File: src/rtl/alut_pkg13.sv
// ---------------------------------------------------------------------------
// alut_pkg13
// Shared definitions for the ALUT age checker: entry field positions, the
// aging-sweep command code and the state encodings of both FSMs.
// ---------------------------------------------------------------------------
package alut_pkg13;

    localparam int ADDR_W = 8;    // ALUT index width
    localparam int DATA_W = 83;   // ALUT entry width
    localparam int TIME_W = 32;   // timestamp / age width

    // Entry layout: [82]=valid [81:50]=time [49:48]=port [47:0]=addr
    localparam int VALID_BIT = 82;
    localparam int TIME_MSB  = 81;
    localparam int TIME_LSB  = 50;
    localparam int PORT_MSB  = 49;
    localparam int PORT_LSB  = 48;
    localparam int ADDR_MSB  = 47;

    localparam logic [1:0] CMD_AGE_SWEEP = 2'b11;

    typedef enum logic [1:0] {
        CK_IDLE = 2'd0,
        CK_CALC = 2'd1,
        CK_DONE = 2'd2
    } ck_state_e;

    typedef enum logic [2:0] {
        SW_IDLE  = 3'd0,
        SW_READ  = 3'd1,
        SW_WAIT  = 3'd2,
        SW_EVAL  = 3'd3,
        SW_WRITE = 3'd4
    } sw_state_e;

endpackage

File: src/rtl/alut_age_cmp13.sv
// ---------------------------------------------------------------------------
// alut_age_cmp13
// Registered age compare: age = curr_time - stamp (modulo 2**TIME_W, so a
// wrapped time base still yields the true age), in date iff age <= max_age.
// The result register only loads while en_i is high and holds otherwise.
// Ports:
//   pclk13, n_p_reset13  clock, asynchronous active-low reset
//   en_i                 load enable for the result register
//   curr_time_i          current time
//   stamp_i              entry timestamp
//   max_age_i            maximum permitted age (inclusive)
//   in_date_o            registered compare result
// ---------------------------------------------------------------------------
module alut_age_cmp13
    import alut_pkg13::*;
(
    input  logic              pclk13,
    input  logic              n_p_reset13,
    input  logic              en_i,
    input  logic [TIME_W-1:0] curr_time_i,
    input  logic [TIME_W-1:0] stamp_i,
    input  logic [TIME_W-1:0] max_age_i,
    output logic              in_date_o
);

    logic [TIME_W-1:0] age;
    logic              in_date_d;
    logic              in_date_q;

    assign age       = curr_time_i - stamp_i;
    assign in_date_d = (age <= max_age_i);

    always_ff @(posedge pclk13 or negedge n_p_reset13) begin
        if (!n_p_reset13) begin
            in_date_q <= 1'b0;
        end else if (en_i) begin
            in_date_q <= in_date_d;
        end
    end

    assign in_date_o = in_date_q;

endmodule

File: src/rtl/alut_age_checker13.sv
// ---------------------------------------------------------------------------
// alut_age_checker13
// Services age-check requests from the ALUT address checker and runs a
// software-triggered aging sweep that clears the valid bit of stale entries.
// Ports:
//   pclk13, n_p_reset13       clock, asynchronous active-low reset
//   command                   2'b11 starts an aging sweep (level sampled)
//   curr_time13               free-running time base
//   best_bfr_age13            maximum permitted age (inclusive)
//   check_age13/last_accessed13  age-check request and entry timestamp
//   add_check_active13        address checker owns the memory port
//   mem_read_data_age13       memory read data (1-cycle synchronous read)
//   age_confirmed13/age_ok13  one-cycle result strobe and result
//   sweep_active13            sweep in progress
//   mem_addr_age13, mem_write_age13, mem_write_data_age13  memory port
//   lst_inv_addr_cmd13/lst_inv_port_cmd13  last entry invalidated
//   inval_count13             entries invalidated in the latest sweep
// Memory handshake: mem_addr_age13 is registered and held; the memory
// returns data for it one clock later. A write happens in every cycle where
// mem_write_age13 is high, at mem_addr_age13 with mem_write_data_age13.
// ---------------------------------------------------------------------------
module alut_age_checker13
    import alut_pkg13::*;
(
    input  logic              pclk13,
    input  logic              n_p_reset13,
    input  logic [1:0]        command,
    input  logic [TIME_W-1:0] curr_time13,
    input  logic [TIME_W-1:0] best_bfr_age13,
    input  logic              check_age13,
    input  logic [TIME_W-1:0] last_accessed13,
    input  logic              add_check_active13,
    input  logic [DATA_W-1:0] mem_read_data_age13,
    output logic              age_confirmed13,
    output logic              age_ok13,
    output logic              sweep_active13,
    output logic [ADDR_W-1:0] mem_addr_age13,
    output logic              mem_write_age13,
    output logic [DATA_W-1:0] mem_write_data_age13,
    output logic [ADDR_MSB:0] lst_inv_addr_cmd13,
    output logic [1:0]        lst_inv_port_cmd13,
    output logic [ADDR_W:0]   inval_count13
);

    // ---------------- check path ----------------
    ck_state_e         ck_state_q, ck_state_d;
    logic [TIME_W-1:0] ck_curr_q, ck_last_q;
    logic              ck_in_date;
    logic              age_ok_q;

    alut_age_cmp13 u_ck_cmp (
        .pclk13      (pclk13),
        .n_p_reset13 (n_p_reset13),
        .en_i        (ck_state_q == CK_CALC),
        .curr_time_i (ck_curr_q),
        .stamp_i     (ck_last_q),
        .max_age_i   (best_bfr_age13),
        .in_date_o   (ck_in_date)
    );

    always_comb begin
        ck_state_d = ck_state_q;
        case (ck_state_q)
            CK_IDLE: if (check_age13) ck_state_d = CK_CALC;
            CK_CALC: ck_state_d = CK_DONE;
            CK_DONE: ck_state_d = CK_IDLE;
            default: ck_state_d = CK_IDLE;
        endcase
    end

    always_ff @(posedge pclk13 or negedge n_p_reset13) begin
        if (!n_p_reset13) begin
            ck_state_q <= CK_IDLE;
            ck_curr_q  <= '0;
            ck_last_q  <= '0;
            age_ok_q   <= 1'b0;
        end else begin
            ck_state_q <= ck_state_d;
            if (ck_state_q == CK_IDLE && check_age13) begin
                ck_curr_q <= curr_time13;
                ck_last_q <= last_accessed13;
            end
            if (ck_state_q == CK_DONE) age_ok_q <= ck_in_date;
        end
    end

    // Result is presented straight from the compare during the strobe and
    // then held in age_ok_q until the next strobe.
    assign age_confirmed13 = (ck_state_q == CK_DONE);
    assign age_ok13        = (ck_state_q == CK_DONE) ? ck_in_date : age_ok_q;

    // ---------------- sweep path ----------------
    sw_state_e         sw_state_q, sw_state_d;
    logic [ADDR_W-1:0] idx_q, idx_d;
    logic [ADDR_W-1:0] mem_addr_q, mem_addr_d;
    logic              mem_write_q, mem_write_d;
    logic [DATA_W-1:0] mem_wdata_q, mem_wdata_d;
    logic [ADDR_MSB:0] lst_addr_q, lst_addr_d;
    logic [1:0]        lst_port_q, lst_port_d;
    logic [ADDR_W:0]   inval_q, inval_d;
    logic              paused_q, paused_d;
    logic              frozen;
    logic              advance;
    logic              sw_in_date;

    // Address is already idx while in SW_READ, so data is valid in SW_WAIT
    // (compare loads) and still valid in SW_EVAL alongside the result.
    alut_age_cmp13 u_sw_cmp (
        .pclk13      (pclk13),
        .n_p_reset13 (n_p_reset13),
        .en_i        (sw_state_q == SW_WAIT && !add_check_active13),
        .curr_time_i (curr_time13),
        .stamp_i     (mem_read_data_age13[TIME_MSB:TIME_LSB]),
        .max_age_i   (best_bfr_age13),
        .in_date_o   (sw_in_date)
    );

    assign frozen = add_check_active13 && (sw_state_q != SW_IDLE);

    always_comb begin
        sw_state_d  = sw_state_q;
        idx_d       = idx_q;
        mem_addr_d  = mem_addr_q;
        mem_write_d = mem_write_q;
        mem_wdata_d = mem_wdata_q;
        lst_addr_d  = lst_addr_q;
        lst_port_d  = lst_port_q;
        inval_d     = inval_q;
        paused_d    = paused_q;
        advance     = 1'b0;

        if (frozen) begin
            paused_d = 1'b1;
        end else begin
            paused_d = 1'b0;
            case (sw_state_q)
                SW_IDLE: begin
                    if (command == CMD_AGE_SWEEP && !add_check_active13) begin
                        idx_d      = '0;
                        mem_addr_d = '0;
                        inval_d    = '0;
                        sw_state_d = SW_READ;
                    end
                end
                SW_READ: begin
                    mem_addr_d  = idx_q;
                    mem_write_d = 1'b0;
                    sw_state_d  = SW_WAIT;
                end
                // After a pause the port was used by the address checker,
                // so the read data is refetched.
                SW_WAIT: sw_state_d = paused_q ? SW_READ : SW_EVAL;
                SW_EVAL: begin
                    if (paused_q) begin
                        sw_state_d = SW_READ;
                    end else if (mem_read_data_age13[VALID_BIT] && !sw_in_date) begin
                        mem_write_d = 1'b1;
                        mem_wdata_d = {1'b0, mem_read_data_age13[TIME_MSB:0]};
                        sw_state_d  = SW_WRITE;
                    end else begin
                        advance = 1'b1;
                    end
                end
                SW_WRITE: begin
                    mem_write_d = 1'b0;
                    lst_addr_d  = mem_wdata_q[ADDR_MSB:0];
                    lst_port_d  = mem_wdata_q[PORT_MSB:PORT_LSB];
                    inval_d     = inval_q + 1'b1;
                    advance     = 1'b1;
                end
                default: sw_state_d = SW_IDLE;
            endcase

            if (advance) begin
                if (idx_q == '1) begin
                    sw_state_d = SW_IDLE;
                end else begin
                    idx_d      = idx_q + 1'b1;
                    mem_addr_d = idx_q + 1'b1;
                    sw_state_d = SW_READ;
                end
            end
        end
    end

    always_ff @(posedge pclk13 or negedge n_p_reset13) begin
        if (!n_p_reset13) begin
            sw_state_q  <= SW_IDLE;
            idx_q       <= '0;
            mem_addr_q  <= '0;
            mem_write_q <= 1'b0;
            mem_wdata_q <= '0;
            lst_addr_q  <= '0;
            lst_port_q  <= '0;
            inval_q     <= '0;
            paused_q    <= 1'b0;
        end else begin
            sw_state_q  <= sw_state_d;
            idx_q       <= idx_d;
            mem_addr_q  <= mem_addr_d;
            mem_write_q <= mem_write_d;
            mem_wdata_q <= mem_wdata_d;
            lst_addr_q  <= lst_addr_d;
            lst_port_q  <= lst_port_d;
            inval_q     <= inval_d;
            paused_q    <= paused_d;
        end
    end

    // A pending write stays armed across a pause and is masked while the
    // address checker owns the port.
    assign mem_write_age13      = mem_write_q && !add_check_active13;
    assign sweep_active13       = (sw_state_q != SW_IDLE);
    assign mem_addr_age13       = mem_addr_q;
    assign mem_write_data_age13 = mem_wdata_q;
    assign lst_inv_addr_cmd13   = lst_addr_q;
    assign lst_inv_port_cmd13   = lst_port_q;
    assign inval_count13        = inval_q;

endmodule

File: config.mk
export PLATFORM = ihp-sg13g2
export DESIGN_NAME = alut_age_checker13
export DESIGN_NICKNAME = d
export VERILOG_FILES = /design/src/rtl/alut_pkg13.sv /design/src/rtl/alut_age_cmp13.sv /design/src/rtl/alut_age_checker13.sv
export SDC_FILE = /design/constraint.sdc
export NUM_CORES = 1
export LEC_CHECK = 0
export CORE_MARGIN = 22
export CORE_UTILIZATION = 50
export DETAILED_ROUTE_END_ITERATION = 8
export DONT_BUFFER_PORTS = 1
export PLACE_DENSITY_LB_ADDON = 0.05
export SYNTH_ARGS = -nofsm -noshare
export SYNTH_HDL_FRONTEND = slang
export SYNTH_SLANG_ARGS = --single-unit
File: constraint.sdc
create_clock -name pclk13 -period 3.3 [get_ports pclk13]
set_input_delay 0.495 -clock pclk13 [delete_from_list [all_inputs] [get_ports pclk13]]
set_output_delay 0.495 -clock pclk13 [all_outputs]
set_load 0.05 [all_outputs]
==> summary.md, run 1 <==
| Metric | Value |
|---|---|
| Reg area | `11300 um2` |
| Dpl cell area | `28300 um2` |
| Root Buffer | `buf_8` |
| Row count | `64` |
| IO Count | `339` |
| Synth unique cells | `40` |
| TritonCTS Buffers | `38` |
| Syn_nets | `2186` |
| Reg2reg setup slack | `0.41 ns` |
| Nets | `2051` |
| Reg power frac | `57.1%` |
| Clock power share | `19.3%` |
| Synth area leader | `dfrbpq_1` |
| Syn Std Cell Area | `29900 um2` |
| Gate Count Post-Synth | `2001` |
| Crit path to | `u_ck_cmp.in_date_o` |
| Chip width | `289 um` |
| Skew-Pair Late Insertion Delay | `0.31 ns` |
| Worst slew pin tran | `0.512 ns` |
| Final Hold Fails | `0` |
| H-tree Lvls | `3` |
| Die height | `289 um` |
| Vias in the first global route | `13531` |
| RR Startpoint | `ck_curr_q[3]` |
| Worst reg2reg path endpoint | `u_ck_cmp.in_date_o` |
| Yosys warning count | `1` |
| Final setup vio count | `0` |
| RSZ-0062 raised after global routing | `false` |
| Fillers | `3354` |
| Worst min path class | `primary input to register` |
| Crit start category | `register` |
| Setup crit start | `ck_curr_q[3]` |
| CP Data Required Time | `3.48 ns` |
| Drt wl/cell | `36.3 um` |
| Fmax | `346 MHz` |
| Finished Cell Area | `30000 um2` |
| Commonest non-fill, non-tap cell in the layout | `dfrbpq_1` |
| Post-route DRC violation count | `0` |
| Area occupied by multi-input gates | `16100 um2` |
| Final critical-path required period | `2.89 ns` |
| CTS tree | `done` |
| Worst R2R Path Depth | `14` |
| Hold_buf cts | `0` |
| Synth Flop Type | `dfrbpq_1` |
| Max-cap viol count | `0` |
| Synth top area cells | `dfrbpq_1 (38%), mux2_1 (11%), o21ai_1 (5.3%)` |
| Combinational fraction of design power | `23.6%` |
| Int Power | `8.35 mW` |
| Clock transition at path regs | `0.03 ns` |
| Final ANT Viol Nets | `0` |
| Psw | `4.51 mW` |
| Iter 0 DRT Violations | `648` |
| Initial core utilization | `50.6%` |
| Max_slew headroom | `79.6%` |
| Post-CTS Setup Bufs | `0` |
| Sw Share | `35.1%` |
| Fin crit share | `87.6%` |
| Slew Limit Fails | `0` |
| Die ar. | `83300 um2` |
| Ant. Diodes | `0` |
| Total gr overflow | `0` |
| Routed vias | `13492` |
| Post-cts sizing count | `0` |
| Input/output buffers | `0` |
| Max VDD drop | `6560 uV` |
| PD cells | `429 nW/um2` |
| Setup TNS Final | `0 ns` |
| GR Util All Layers | `10.3%` |
| Max-fanout violation count | `0` |
| DRT Pass-1 Iters | `5` |
| Vias per inst | `7.22` |
| Post-synth top area share | `37.8%` |
| Crit path kind | `register to register` |
| Core area | `59100 um2` |
| DP HPWL | `54400 um` |
| Share of cells above drive strength 1 | `4.07%` |
| Flops & latches, synth | `231` |
| Num tapcells | `0` |
| Clock sinks | `231` |
| Worst setup margin | `0.409 ns` |
| Drt total wl | `67800 um` |
| Leak | `1980 nW` |
| Most frequent cells in the layout | `dfrbpq_1 (231), mux2_1 (181), o21ai_1 (175), nand2_1 (158), nor2_1 (120)` |
| Final GP Congestion | `0.606` |
| CP endpoint kind | `register` |
| Power Total | `12.9 mW` |
| Synth Area per Inst | `14.9 um2` |
| P&R area growth vs syn | `0.249%` |
| First-pass GRT wire length | `100000 um` |
| Largest net degree at the start of global routing | `232` |
| Clock Skew | `0.0164 ns` |
| Deepest clock path buffer count | `3` |
| Sequential area share after synthesis | `37.8%` |
| Initial antenna violation count | `0` |
| Critical Path AT | `3.07 ns` |
| Crit path max fanout | `5` |
| Run status | `finished clean` |
| Pre-CTS setup slack | `0.104 ns` |
## layer usage
metal / vias to the layer above / share of wire (%) / wire length (um) / track usage, %
Metal1: 6769 / - / - / -
Metal2: 6448 / 50 / 33900 / 24.3
Metal3: 275 / 48 / 32300 / 17.6
Metal4: 0 / 2.4 / 1610 / 0.124
Metal5: - / 0 / 0 / 0
## power groups by stage
stage	Sequential [mW]	Clock [mW]	Combinational (mW)
final	7.34	2.49	3.03
after global routing	7.47	2.62	3.35
after CTS	7.38	2.51	3.01
after detailed placement	7.40	0	2.99
after global placement	7.39	0	2.96
after floorplan	6.98	0	2.77
## per-stage QoR
| step | hold WS [ns] | instances | utilization [%] |
|---|---|---|---|
| after floorplan | 0.266 | 2001 | - |
| after global placement | 0.290 | 1826 | 47.9 |
| after detailed placement | 0.295 | 1826 | 47.9 |
| after CTS | 0.260 | 1868 | 50.7 |
| after global routing | 0.254 | 1868 | 50.7 |
| final | 0.288 | 1868 | 50.7 |
## area by class of cell
class | instances | area share, %
inverter | 88 | 1.61
tie | 1 | 0.0242
sequential | 231 | 37.7
clock inverter | 1 | 0.0182
multi-input combinational | 1445 | 53.6
clock buffer | 41 | 5.55
timing repair buffer | 61 | 1.49
## state kept, by name, summed over array words and instances (netlist names)
name and cells:
lst_inv_port_cmd13 2, ck_curr_q 32, sw_state_q 3, ck_last_q 32, mem_addr_age13 8, ck_state_q 2
age_ok_q 1, inval_count13 9, idx_q 8, paused_q 1, u_sw_cmp.in_date_o 1, mem_write_q 1
u_ck_cmp.in_date_o 1, lst_inv_addr_cmd13 48, mem_write_data_age13 82
## cells in the mapped netlist (70+ instances only)
cell	n
nor2_1	120
o21ai_1	175
mux2_1	181
nand2b_1	75
nor2b_1	70
inv_1	86
dfrbpq_1	231
nand2_1	158
a21oi_1	88
xnor2_1	79
buf_1	157
## worst min-delay path by stage
| stage | startpoint | to | depth (start not counted) |
|---|---|---|---|
| 5_1_grt | curr_time13[17] | ck_curr_q[17] | 2 |
| 6_report | curr_time13[17] | ck_curr_q[17] | 2 |
| 3_3_place_gp | mem_write_q | mem_write_q | 2 |
| 2_1_floorplan | u_sw_cmp.in_date_o | u_sw_cmp.in_date_o | 2 |
| 4_1_cts | curr_time13[17] | ck_curr_q[17] | 2 |
| 3_5_place_dp | u_sw_cmp.in_date_o | u_sw_cmp.in_date_o | 2 |
## worst max-delay path, cell delays in order, from the launching register on
cell and delay, ns:
dfrbpq_1 0.23, a221oi_1 0.25, a22oi_1 0.20, a221oi_1 0.31
o21ai_1 0.24, a21o_1 0.16, a221oi_1 0.24, nor2_2 0.14
xnor2_1 0.14, o21ai_1 0.11, o21ai_1 0.12, nor4_2 0.24
a22oi_1 0.18, o21ai_1 0.13, a22oi_1 0.07
## cell families (layout without fill, tap and decap cells)
family          after synthesis  count (layout)  synth area share [%]
mux                         181             181                  11.0
xor+xnor                    117             117                  5.68
buf+inv                     324             191                  8.44
flops                       231             231                  37.8
simple gates                731             731                  22.4
compound gates              416             416                  14.7
other cells                   1               1                0.0243
Power figures use the tool's default switching activity.
==> run 2, diff against run 1 <==
PLACE_DENSITY = 0.67   (was not set)
PLACE_DENSITY_LB_ADDON = not set   (was 0.05)
==> run 2 against run 1 <==
Compared with the run above:
- sequential cell count unchanged
- wire length decreased by 2.2%
- non-clock buffer count down 6
- cell count is 0.32% lower
- first-iteration DRC count up 9.1%
- die area unchanged
- sequential share of layout area rose by 0.059 points
- clock-buffer cell count unchanged
- setup slack lost 0.052 ns
- global-route usage decreased by 0.32 points
- power hardly changed
- clock power about the same
- largest cell class unchanged
==> summary.md, run 2 (synthesized netlist as in run 1, its figures left out) <==
| Metric | Value |
|---|---|
| Iter 0 DRT Violations | `707 (was 648)` |
| Critical Path AT | `3.11 ns (was 3.07 ns)` |
| Max reg flops | `82 (unchanged)` |
| RSZ-0062 raised after global routing | `false (unchanged)` |
| Setup TNS Final | `0 ns (unchanged)` |
| Most frequent cells in the layout | `dfrbpq_1 (231), mux2_1 (181), o21ai_1 (175), nand2_1 (158), nor2_1 (120) (unchanged)` |
| Share of cells above drive strength 1 | `3.97% (was 4.07%)` |
| CP endpoint kind | `register (unchanged)` |
| Crit path kind | `primary input to register (was register to register)` |
| Num tapcells | `0 (unchanged)` |
| DP Cell Count | `1820 (was 1826)` |
| DP HPWL | `52900 um (was 54400 um)` |
| Drt total wl | `66300 um (was 67800 um)` |
| Vias in the first global route | `13292 (was 13531)` |
| Final ANT Viol Nets | `0 (unchanged)` |
| Leak | `2000 nW (was 1980 nW)` |
| First-pass GRT wire length | `97900 um (was 100000 um)` |
| Skew-Pair Late Insertion Delay | `0.30 ns (was 0.31 ns)` |
| Die height | `289 um (unchanged)` |
| Worst R2R Path Depth | `14 (unchanged)` |
| Finished Cell Area | `29900 um2 (was 30000 um2)` |
| Crit path max fanout | `7 (was 5)` |
| Post-route DRC violation count | `0 (unchanged)` |
| Slew Limit Fails | `0 (unchanged)` |
| Crit start category | `primary input (was register)` |
| Pre-CTS setup slack | `0.00374 ns (was 0.104 ns)` |
| End of the worst hold path | `ck_last_q[12] (was ck_curr_q[17])` |
| Ant. Diodes | `0 (unchanged)` |
| Metal2 wire length | `32400 um (was 33900 um)` |
| IO Count | `339 (unchanged)` |
| Commonest non-fill, non-tap cell in the layout | `dfrbpq_1 (unchanged)` |
| Nets | `2045 (was 2051)` |
| P&R area growth vs syn | `0.0911% (was 0.249%)` |
| CP Data Required Time | `3.47 ns (was 3.48 ns)` |
| Row count | `64 (unchanged)` |
| Clock transition at path regs | `0.03 ns (about the same)` |
| Max-cap viol count | `0 (unchanged)` |
| RR Startpoint | `ck_last_q[3] (was ck_curr_q[3])` |
| Routed vias | `13477 (was 13492)` |
| Worst min path class | `primary input to register (unchanged)` |
| Fin crit share | `89.2% (was 87.6%)` |
| Final critical-path required period | `2.94 ns (was 2.89 ns)` |
| Input/output buffers | `0 (unchanged)` |
| Fmax | `340 MHz (was 346 MHz)` |
| Root Buffer | `buf_8 (unchanged)` |
| Max-fanout violation count | `0 (unchanged)` |
| DR WL Metal3 | `32000 um (was 32300 um)` |
| Final Hold Fails | `0 (unchanged)` |
| Non-Filler Instances | `1862 (was 1868)` |
| Vias per inst | `7.24 (was 7.22)` |
| Final setup vio count | `0 (unchanged)` |
| H-tree Lvls | `3 (unchanged)` |
| Top Layer Used | `Metal4 (unchanged)` |
| CTS tree | `done (unchanged)` |
| Post-cts sizing count | `0 (unchanged)` |
| Initial antenna violation count | `0 (unchanged)` |
| Max_slew headroom | `78.9% (was 79.6%)` |
| Initial core utilization | `50.6% (unchanged)` |
| PD cells | `429 nW/um2 (about the same)` |
| Clock sinks | `231 (unchanged)` |
| Die ar. | `83300 um2 (unchanged)` |
| DRT Pass-1 Iters | `4 (was 5)` |
| Cell count of the worst hold path | `2 (unchanged)` |
| Chip width | `289 um (unchanged)` |
| Largest net degree at the start of global routing | `232 (unchanged)` |
| Dpl cell area | `28300 um2 (about the same)` |
| Hold path start | `last_accessed13[12] (was curr_time13[17])` |
| Hold Slack | `0.295 ns (was 0.288 ns)` |
| Worst slew pin tran | `0.528 ns (was 0.512 ns)` |
| TritonCTS Buffers | `38 (unchanged)` |
| Total gr overflow | `0 (unchanged)` |
| Post-CTS Setup Bufs | `0 (unchanged)` |
| Deepest clock path buffer count | `3 (unchanged)` |
| Worst setup margin | `0.357 ns (was 0.409 ns)` |
| Metal4 WL | `1950 um (was 1610 um)` |
| Drt wl/cell | `35.6 um (was 36.3 um)` |
| Clock Skew | `0.0141 ns (was 0.0164 ns)` |
| Reg2reg setup slack | `0.36 ns (was 0.41 ns)` |
| Worst reg2reg path endpoint | `u_ck_cmp.in_date_o (unchanged)` |
| Final GP Congestion | `0.623 (was 0.606)` |
| Hold_buf cts | `0 (unchanged)` |
| Max VDD drop | `12700 uV (was 6560 uV)` |
| Run status | `finished clean (unchanged)` |
| GR Util All Layers | `10.0% (was 10.3%)` |
| Core area | `59100 um2 (unchanged)` |
[run 2: changes by cell type in the layout (fill, tap and decap cells not counted)]
cell,change
buf_2,-2
buf_1,-4
[run 2: layer usage]
| layer | track usage [%] | vias to the layer above |
|---|---|---|
| Metal1 | - | 6762 |
| Metal2 | 23.1 | 6391 |
| Metal3 | 17.3 | 324 |
| Metal4 | 0.252 | 0 |
| Metal5 | 0 | - |
[run 2: worst max-delay path by stage]
stage / from / to / depth (start not counted)
after floorplan: mem_read_data_age13[58] / u_sw_cmp.in_date_o / 20
after global placement: mem_read_data_age13[50] / u_sw_cmp.in_date_o / 15
after detailed placement: mem_read_data_age13[50] / u_sw_cmp.in_date_o / 15
after CTS: mem_read_data_age13[50] / u_sw_cmp.in_date_o / 15
after global routing: ck_last_q[3] / u_ck_cmp.in_date_o / 14
final: mem_read_data_age13[50] / u_sw_cmp.in_date_o / 15
[run 2: worst max-delay path: stages]
cell	delay, ns
nor2b_1	0.11
o21ai_1	0.16
a21o_1	0.22
a21o_1	0.15
a221oi_1	0.30
a221oi_1	0.17
o21ai_1	0.20
a22oi_1	0.15
or4_1	0.22
and2_1	0.10
or4_1	0.21
nor4_1	0.26
nor3_1	0.10
a221oi_1	0.16
o21ai_1	0.09
[run 2: area by class of cell]
cell class                      count  area, um2
Fill cell                        3301      29200
Multi-Input combinational cell   1445      16100
Sequential cell                   231      11300
Clock buffer                       41       1660
Inverter                           88        483
Timing Repair Buffer               55        399
Tie cell                            1       7.26
Clock inverter                      1       5.44
[run 2: report_power, final]
group,total [mW],switching [mW],internal (mW)
Combinational,3.01,1.58,1.43
Sequential,7.35,2.05,5.30
Clock,2.48,0.869,1.61
Total,12.8,4.50,8.34
[run 2: through the flow]
stage	power (mW)	util (%)
floorplan	9.76	-
global placement	10.3	47.8
detailed placement	10.4	47.8
CTS	12.9	50.6
global route	13.4	50.6
finish	12.8	50.6
==> run 3, diff against run 2 <==
ABC_CLOCK_PERIOD_IN_PS = 3300   (was not set)
CORE_UTILIZATION = 40   (was 50)
PLACE_DENSITY = 0.54   (was 0.67)
==> run 3 against run 2 <==
Compared with the run above:
- first-iteration DRC count rose by 6.9%
- die area rose by 21%
- sequential share of layout area fell by 0.14 points
- combinational power rose by 3%
- hold slack got worse by 0.011 ns
- clock-buffer cell count did not move
- clock skew fell by 0.0011 ns
- cell count rose by 0.70%
- critical path type is now register to register
- critical endpoint is now u_ck_cmp.in_date_o
- largest power group unchanged
- highest routed layer is now Metal5
==> summary.md, run 3 (synthesized netlist as in run 1, its figures left out) <==
| Metric | Value |
|---|---|
| Crit path kind | `register to register (was primary input to register)` |
| Worst min path class | `primary input to register (unchanged)` |
| DP HPWL | `56800 um (was 52900 um)` |
| Input/output buffers | `0 (unchanged)` |
| P&R area growth vs syn | `0.473% (was 0.0911%)` |
| CP endpoint kind | `register (unchanged)` |
| Num tapcells | `0 (unchanged)` |
| TritonCTS Buffers | `38 (unchanged)` |
| Post-cts sizing count | `0 (unchanged)` |
| Top Layer Used | `Metal5 (was Metal4)` |
| Ant. Diodes | `0 (unchanged)` |
| Reg area | `11300 um2 (unchanged)` |
| Clock Skew | `0.0130 ns (was 0.0141 ns)` |
| Die height | `317 um (was 289 um)` |
| Final GP Congestion | `0.614 (was 0.623)` |
| Area occupied by multi-input gates | `16100 um2 (unchanged)` |
| Run status | `finished clean (unchanged)` |
| Setup crit start | `ck_curr_q[0] (was mem_read_data_age13[50])` |
| RSZ-0062 raised after global routing | `false (unchanged)` |
| Nets | `2058 (was 2045)` |
| Slew Limit Fails | `0 (unchanged)` |
| Vias in the first global route | `13424 (was 13292)` |
| Hold path start | `last_accessed13[7] (was last_accessed13[12])` |
| Chip width | `317 um (was 289 um)` |
| Most frequent cells in the layout | `dfrbpq_1 (231), mux2_1 (181), o21ai_1 (175), nand2_1 (158), nor2_1 (120) (unchanged)` |
| Fmax | `340 MHz (about the same)` |
| Row count | `72 (was 64)` |
| Fillers | `4539 (was 3301)` |
| CP Data Required Time | `3.47 ns (about the same)` |
| Clock sinks | `231 (unchanged)` |
| Max-fanout violation count | `0 (unchanged)` |
| Setup TNS Final | `0 ns (unchanged)` |
| GR Util All Layers | `8.78% (was 10.0%)` |
| Max reg flops | `82 (unchanged)` |
| Final Hold Fails | `0 (unchanged)` |
| Crit start category | `register (was primary input)` |
| DRT Pass-1 Iters | `7 (was 4)` |
| PD cells | `429 nW/um2 (about the same)` |
| Final critical-path required period | `2.94 ns (about the same)` |
| Vias per inst | `7.24 (about the same)` |
| RR Startpoint | `ck_curr_q[0] (was ck_last_q[3])` |
| Drt wl/cell | `37.6 um (was 35.6 um)` |
| Core area | `74300 um2 (was 59100 um2)` |
| H-tree Lvls | `3 (unchanged)` |
| Root Buffer | `buf_8 (unchanged)` |
| Leak | `2930 nW (was 2000 nW)` |
| Commonest non-fill, non-tap cell in the layout | `dfrbpq_1 (unchanged)` |
| Post-route DRC violation count | `0 (unchanged)` |
| Critical Path AT | `3.12 ns (was 3.11 ns)` |
| Initial core utilization | `40.2% (was 50.6%)` |
| First-pass GRT wire length | `103000 um (was 97900 um)` |
| Hold_buf cts | `0 (unchanged)` |
| Worst R2R Path Depth | `14 (unchanged)` |
| Die ar. | `101000 um2 (was 83300 um2)` |
| Skew-Pair Late Insertion Delay | `0.31 ns (was 0.30 ns)` |
| IO Count | `339 (unchanged)` |
| Largest net degree at the start of global routing | `232 (unchanged)` |
| CTS tree | `done (unchanged)` |
| DR WL Metal3 | `34700 um (was 32000 um)` |
| Initial antenna violation count | `0 (unchanged)` |
| Deepest clock path buffer count | `3 (unchanged)` |
| Fin crit share | `89.2% (about the same)` |
| Max-cap viol count | `0 (unchanged)` |
| Max VDD drop | `12200 uV (was 12700 uV)` |
| Metal2 wire length | `33900 um (was 32400 um)` |
| Share of cells above drive strength 1 | `4.11% (was 3.97%)` |
| Max_slew headroom | `79.2% (was 78.9%)` |
| Iter 0 DRT Violations | `756 (was 707)` |
| Reg2reg setup slack | `0.36 ns (about the same)` |
| Worst slew pin tran | `0.522 ns (was 0.528 ns)` |
| Hold Slack | `0.284 ns (was 0.295 ns)` |
| Clock transition at path regs | `0.03 ns (about the same)` |
| Final ANT Viol Nets | `0 (unchanged)` |
| Total gr overflow | `0 (unchanged)` |
| Crit path max fanout | `7 (unchanged)` |
| Metal4 WL | `1830 um (was 1950 um)` |
| Cell count of the worst hold path | `2 (unchanged)` |
| Final setup vio count | `0 (unchanged)` |
| Drt total wl | `70400 um (was 66300 um)` |
| Routed vias | `13579 (was 13477)` |
run 3: where the power goes:
group	switching (mW)	internal, mW
combinational	1.64	1.45
clock	0.862	1.61
sequential	2.04	5.30
total	4.54	8.37
run 3: layout make-up:
class	count	area share (%)
inverters	88	1.61
clock inverters	1	0.0181
repair buffers	68	1.71
clock buffers	41	5.54
multi-input cells	1445	53.4
flip-flops and latches	231	37.7
tie cells	1	0.0242
run 3: worst paths after layout:
check,to
setup reg to reg,u_ck_cmp.in_date_o
min in group asynchronous,mem_write_data_age13[74]
max in group asynchronous,mem_write_data_age13[12]
hold / removal,ck_last_q[7]
hold reg to reg,u_sw_cmp.in_date_o
setup / recovery,u_ck_cmp.in_date_o
run 3: metrics by stage:
step | instances | power, mW | setup WS, ns | util (%) | cell area, um2
after floorplan | 2001 | 9.76 | 0.602 | - | 29900
after global placement | 1832 | 10.4 | 0.0537 | 38.1 | 28400
after detailed placement | 1832 | 10.5 | 0.0542 | 38.1 | 28400
after global routing | 1875 | 13.5 | 0.0711 | 40.4 | 30000
final | 1875 | 12.9 | 0.356 | 40.4 | 30000
after CTS | 1874 | 13.0 | 0.299 | 40.4 | 30000
run 3: timing repair:
item	4_1_cts	5_1_grt
setup buffers	0	1
setup endpoints to repair	0	1
endpoints found under the hold margin	0	0
run 3: worst max-delay path, stage by stage (launching register included):
cell and delay [ns]:
dfrbpq_1 0.19, nand2b_1 0.19, o21ai_1 0.14, a221oi_1 0.22
o21ai_1 0.28, nand4_1 0.18, a221oi_1 0.27, xnor2_1 0.17
a221oi_1 0.18, and4_1 0.20, nand4_1 0.19, or4_1 0.32
nor4_1 0.14, a21oi_1 0.10, a22oi_1 0.07
run 3: layer usage:
metal | up-vias | global-route usage, %
Metal1 | 6793 | -
Metal2 | 6490 | 20.0
Metal3 | 290 | 15.5
Metal4 | 6 | 0.0755
Metal5 | - | 0
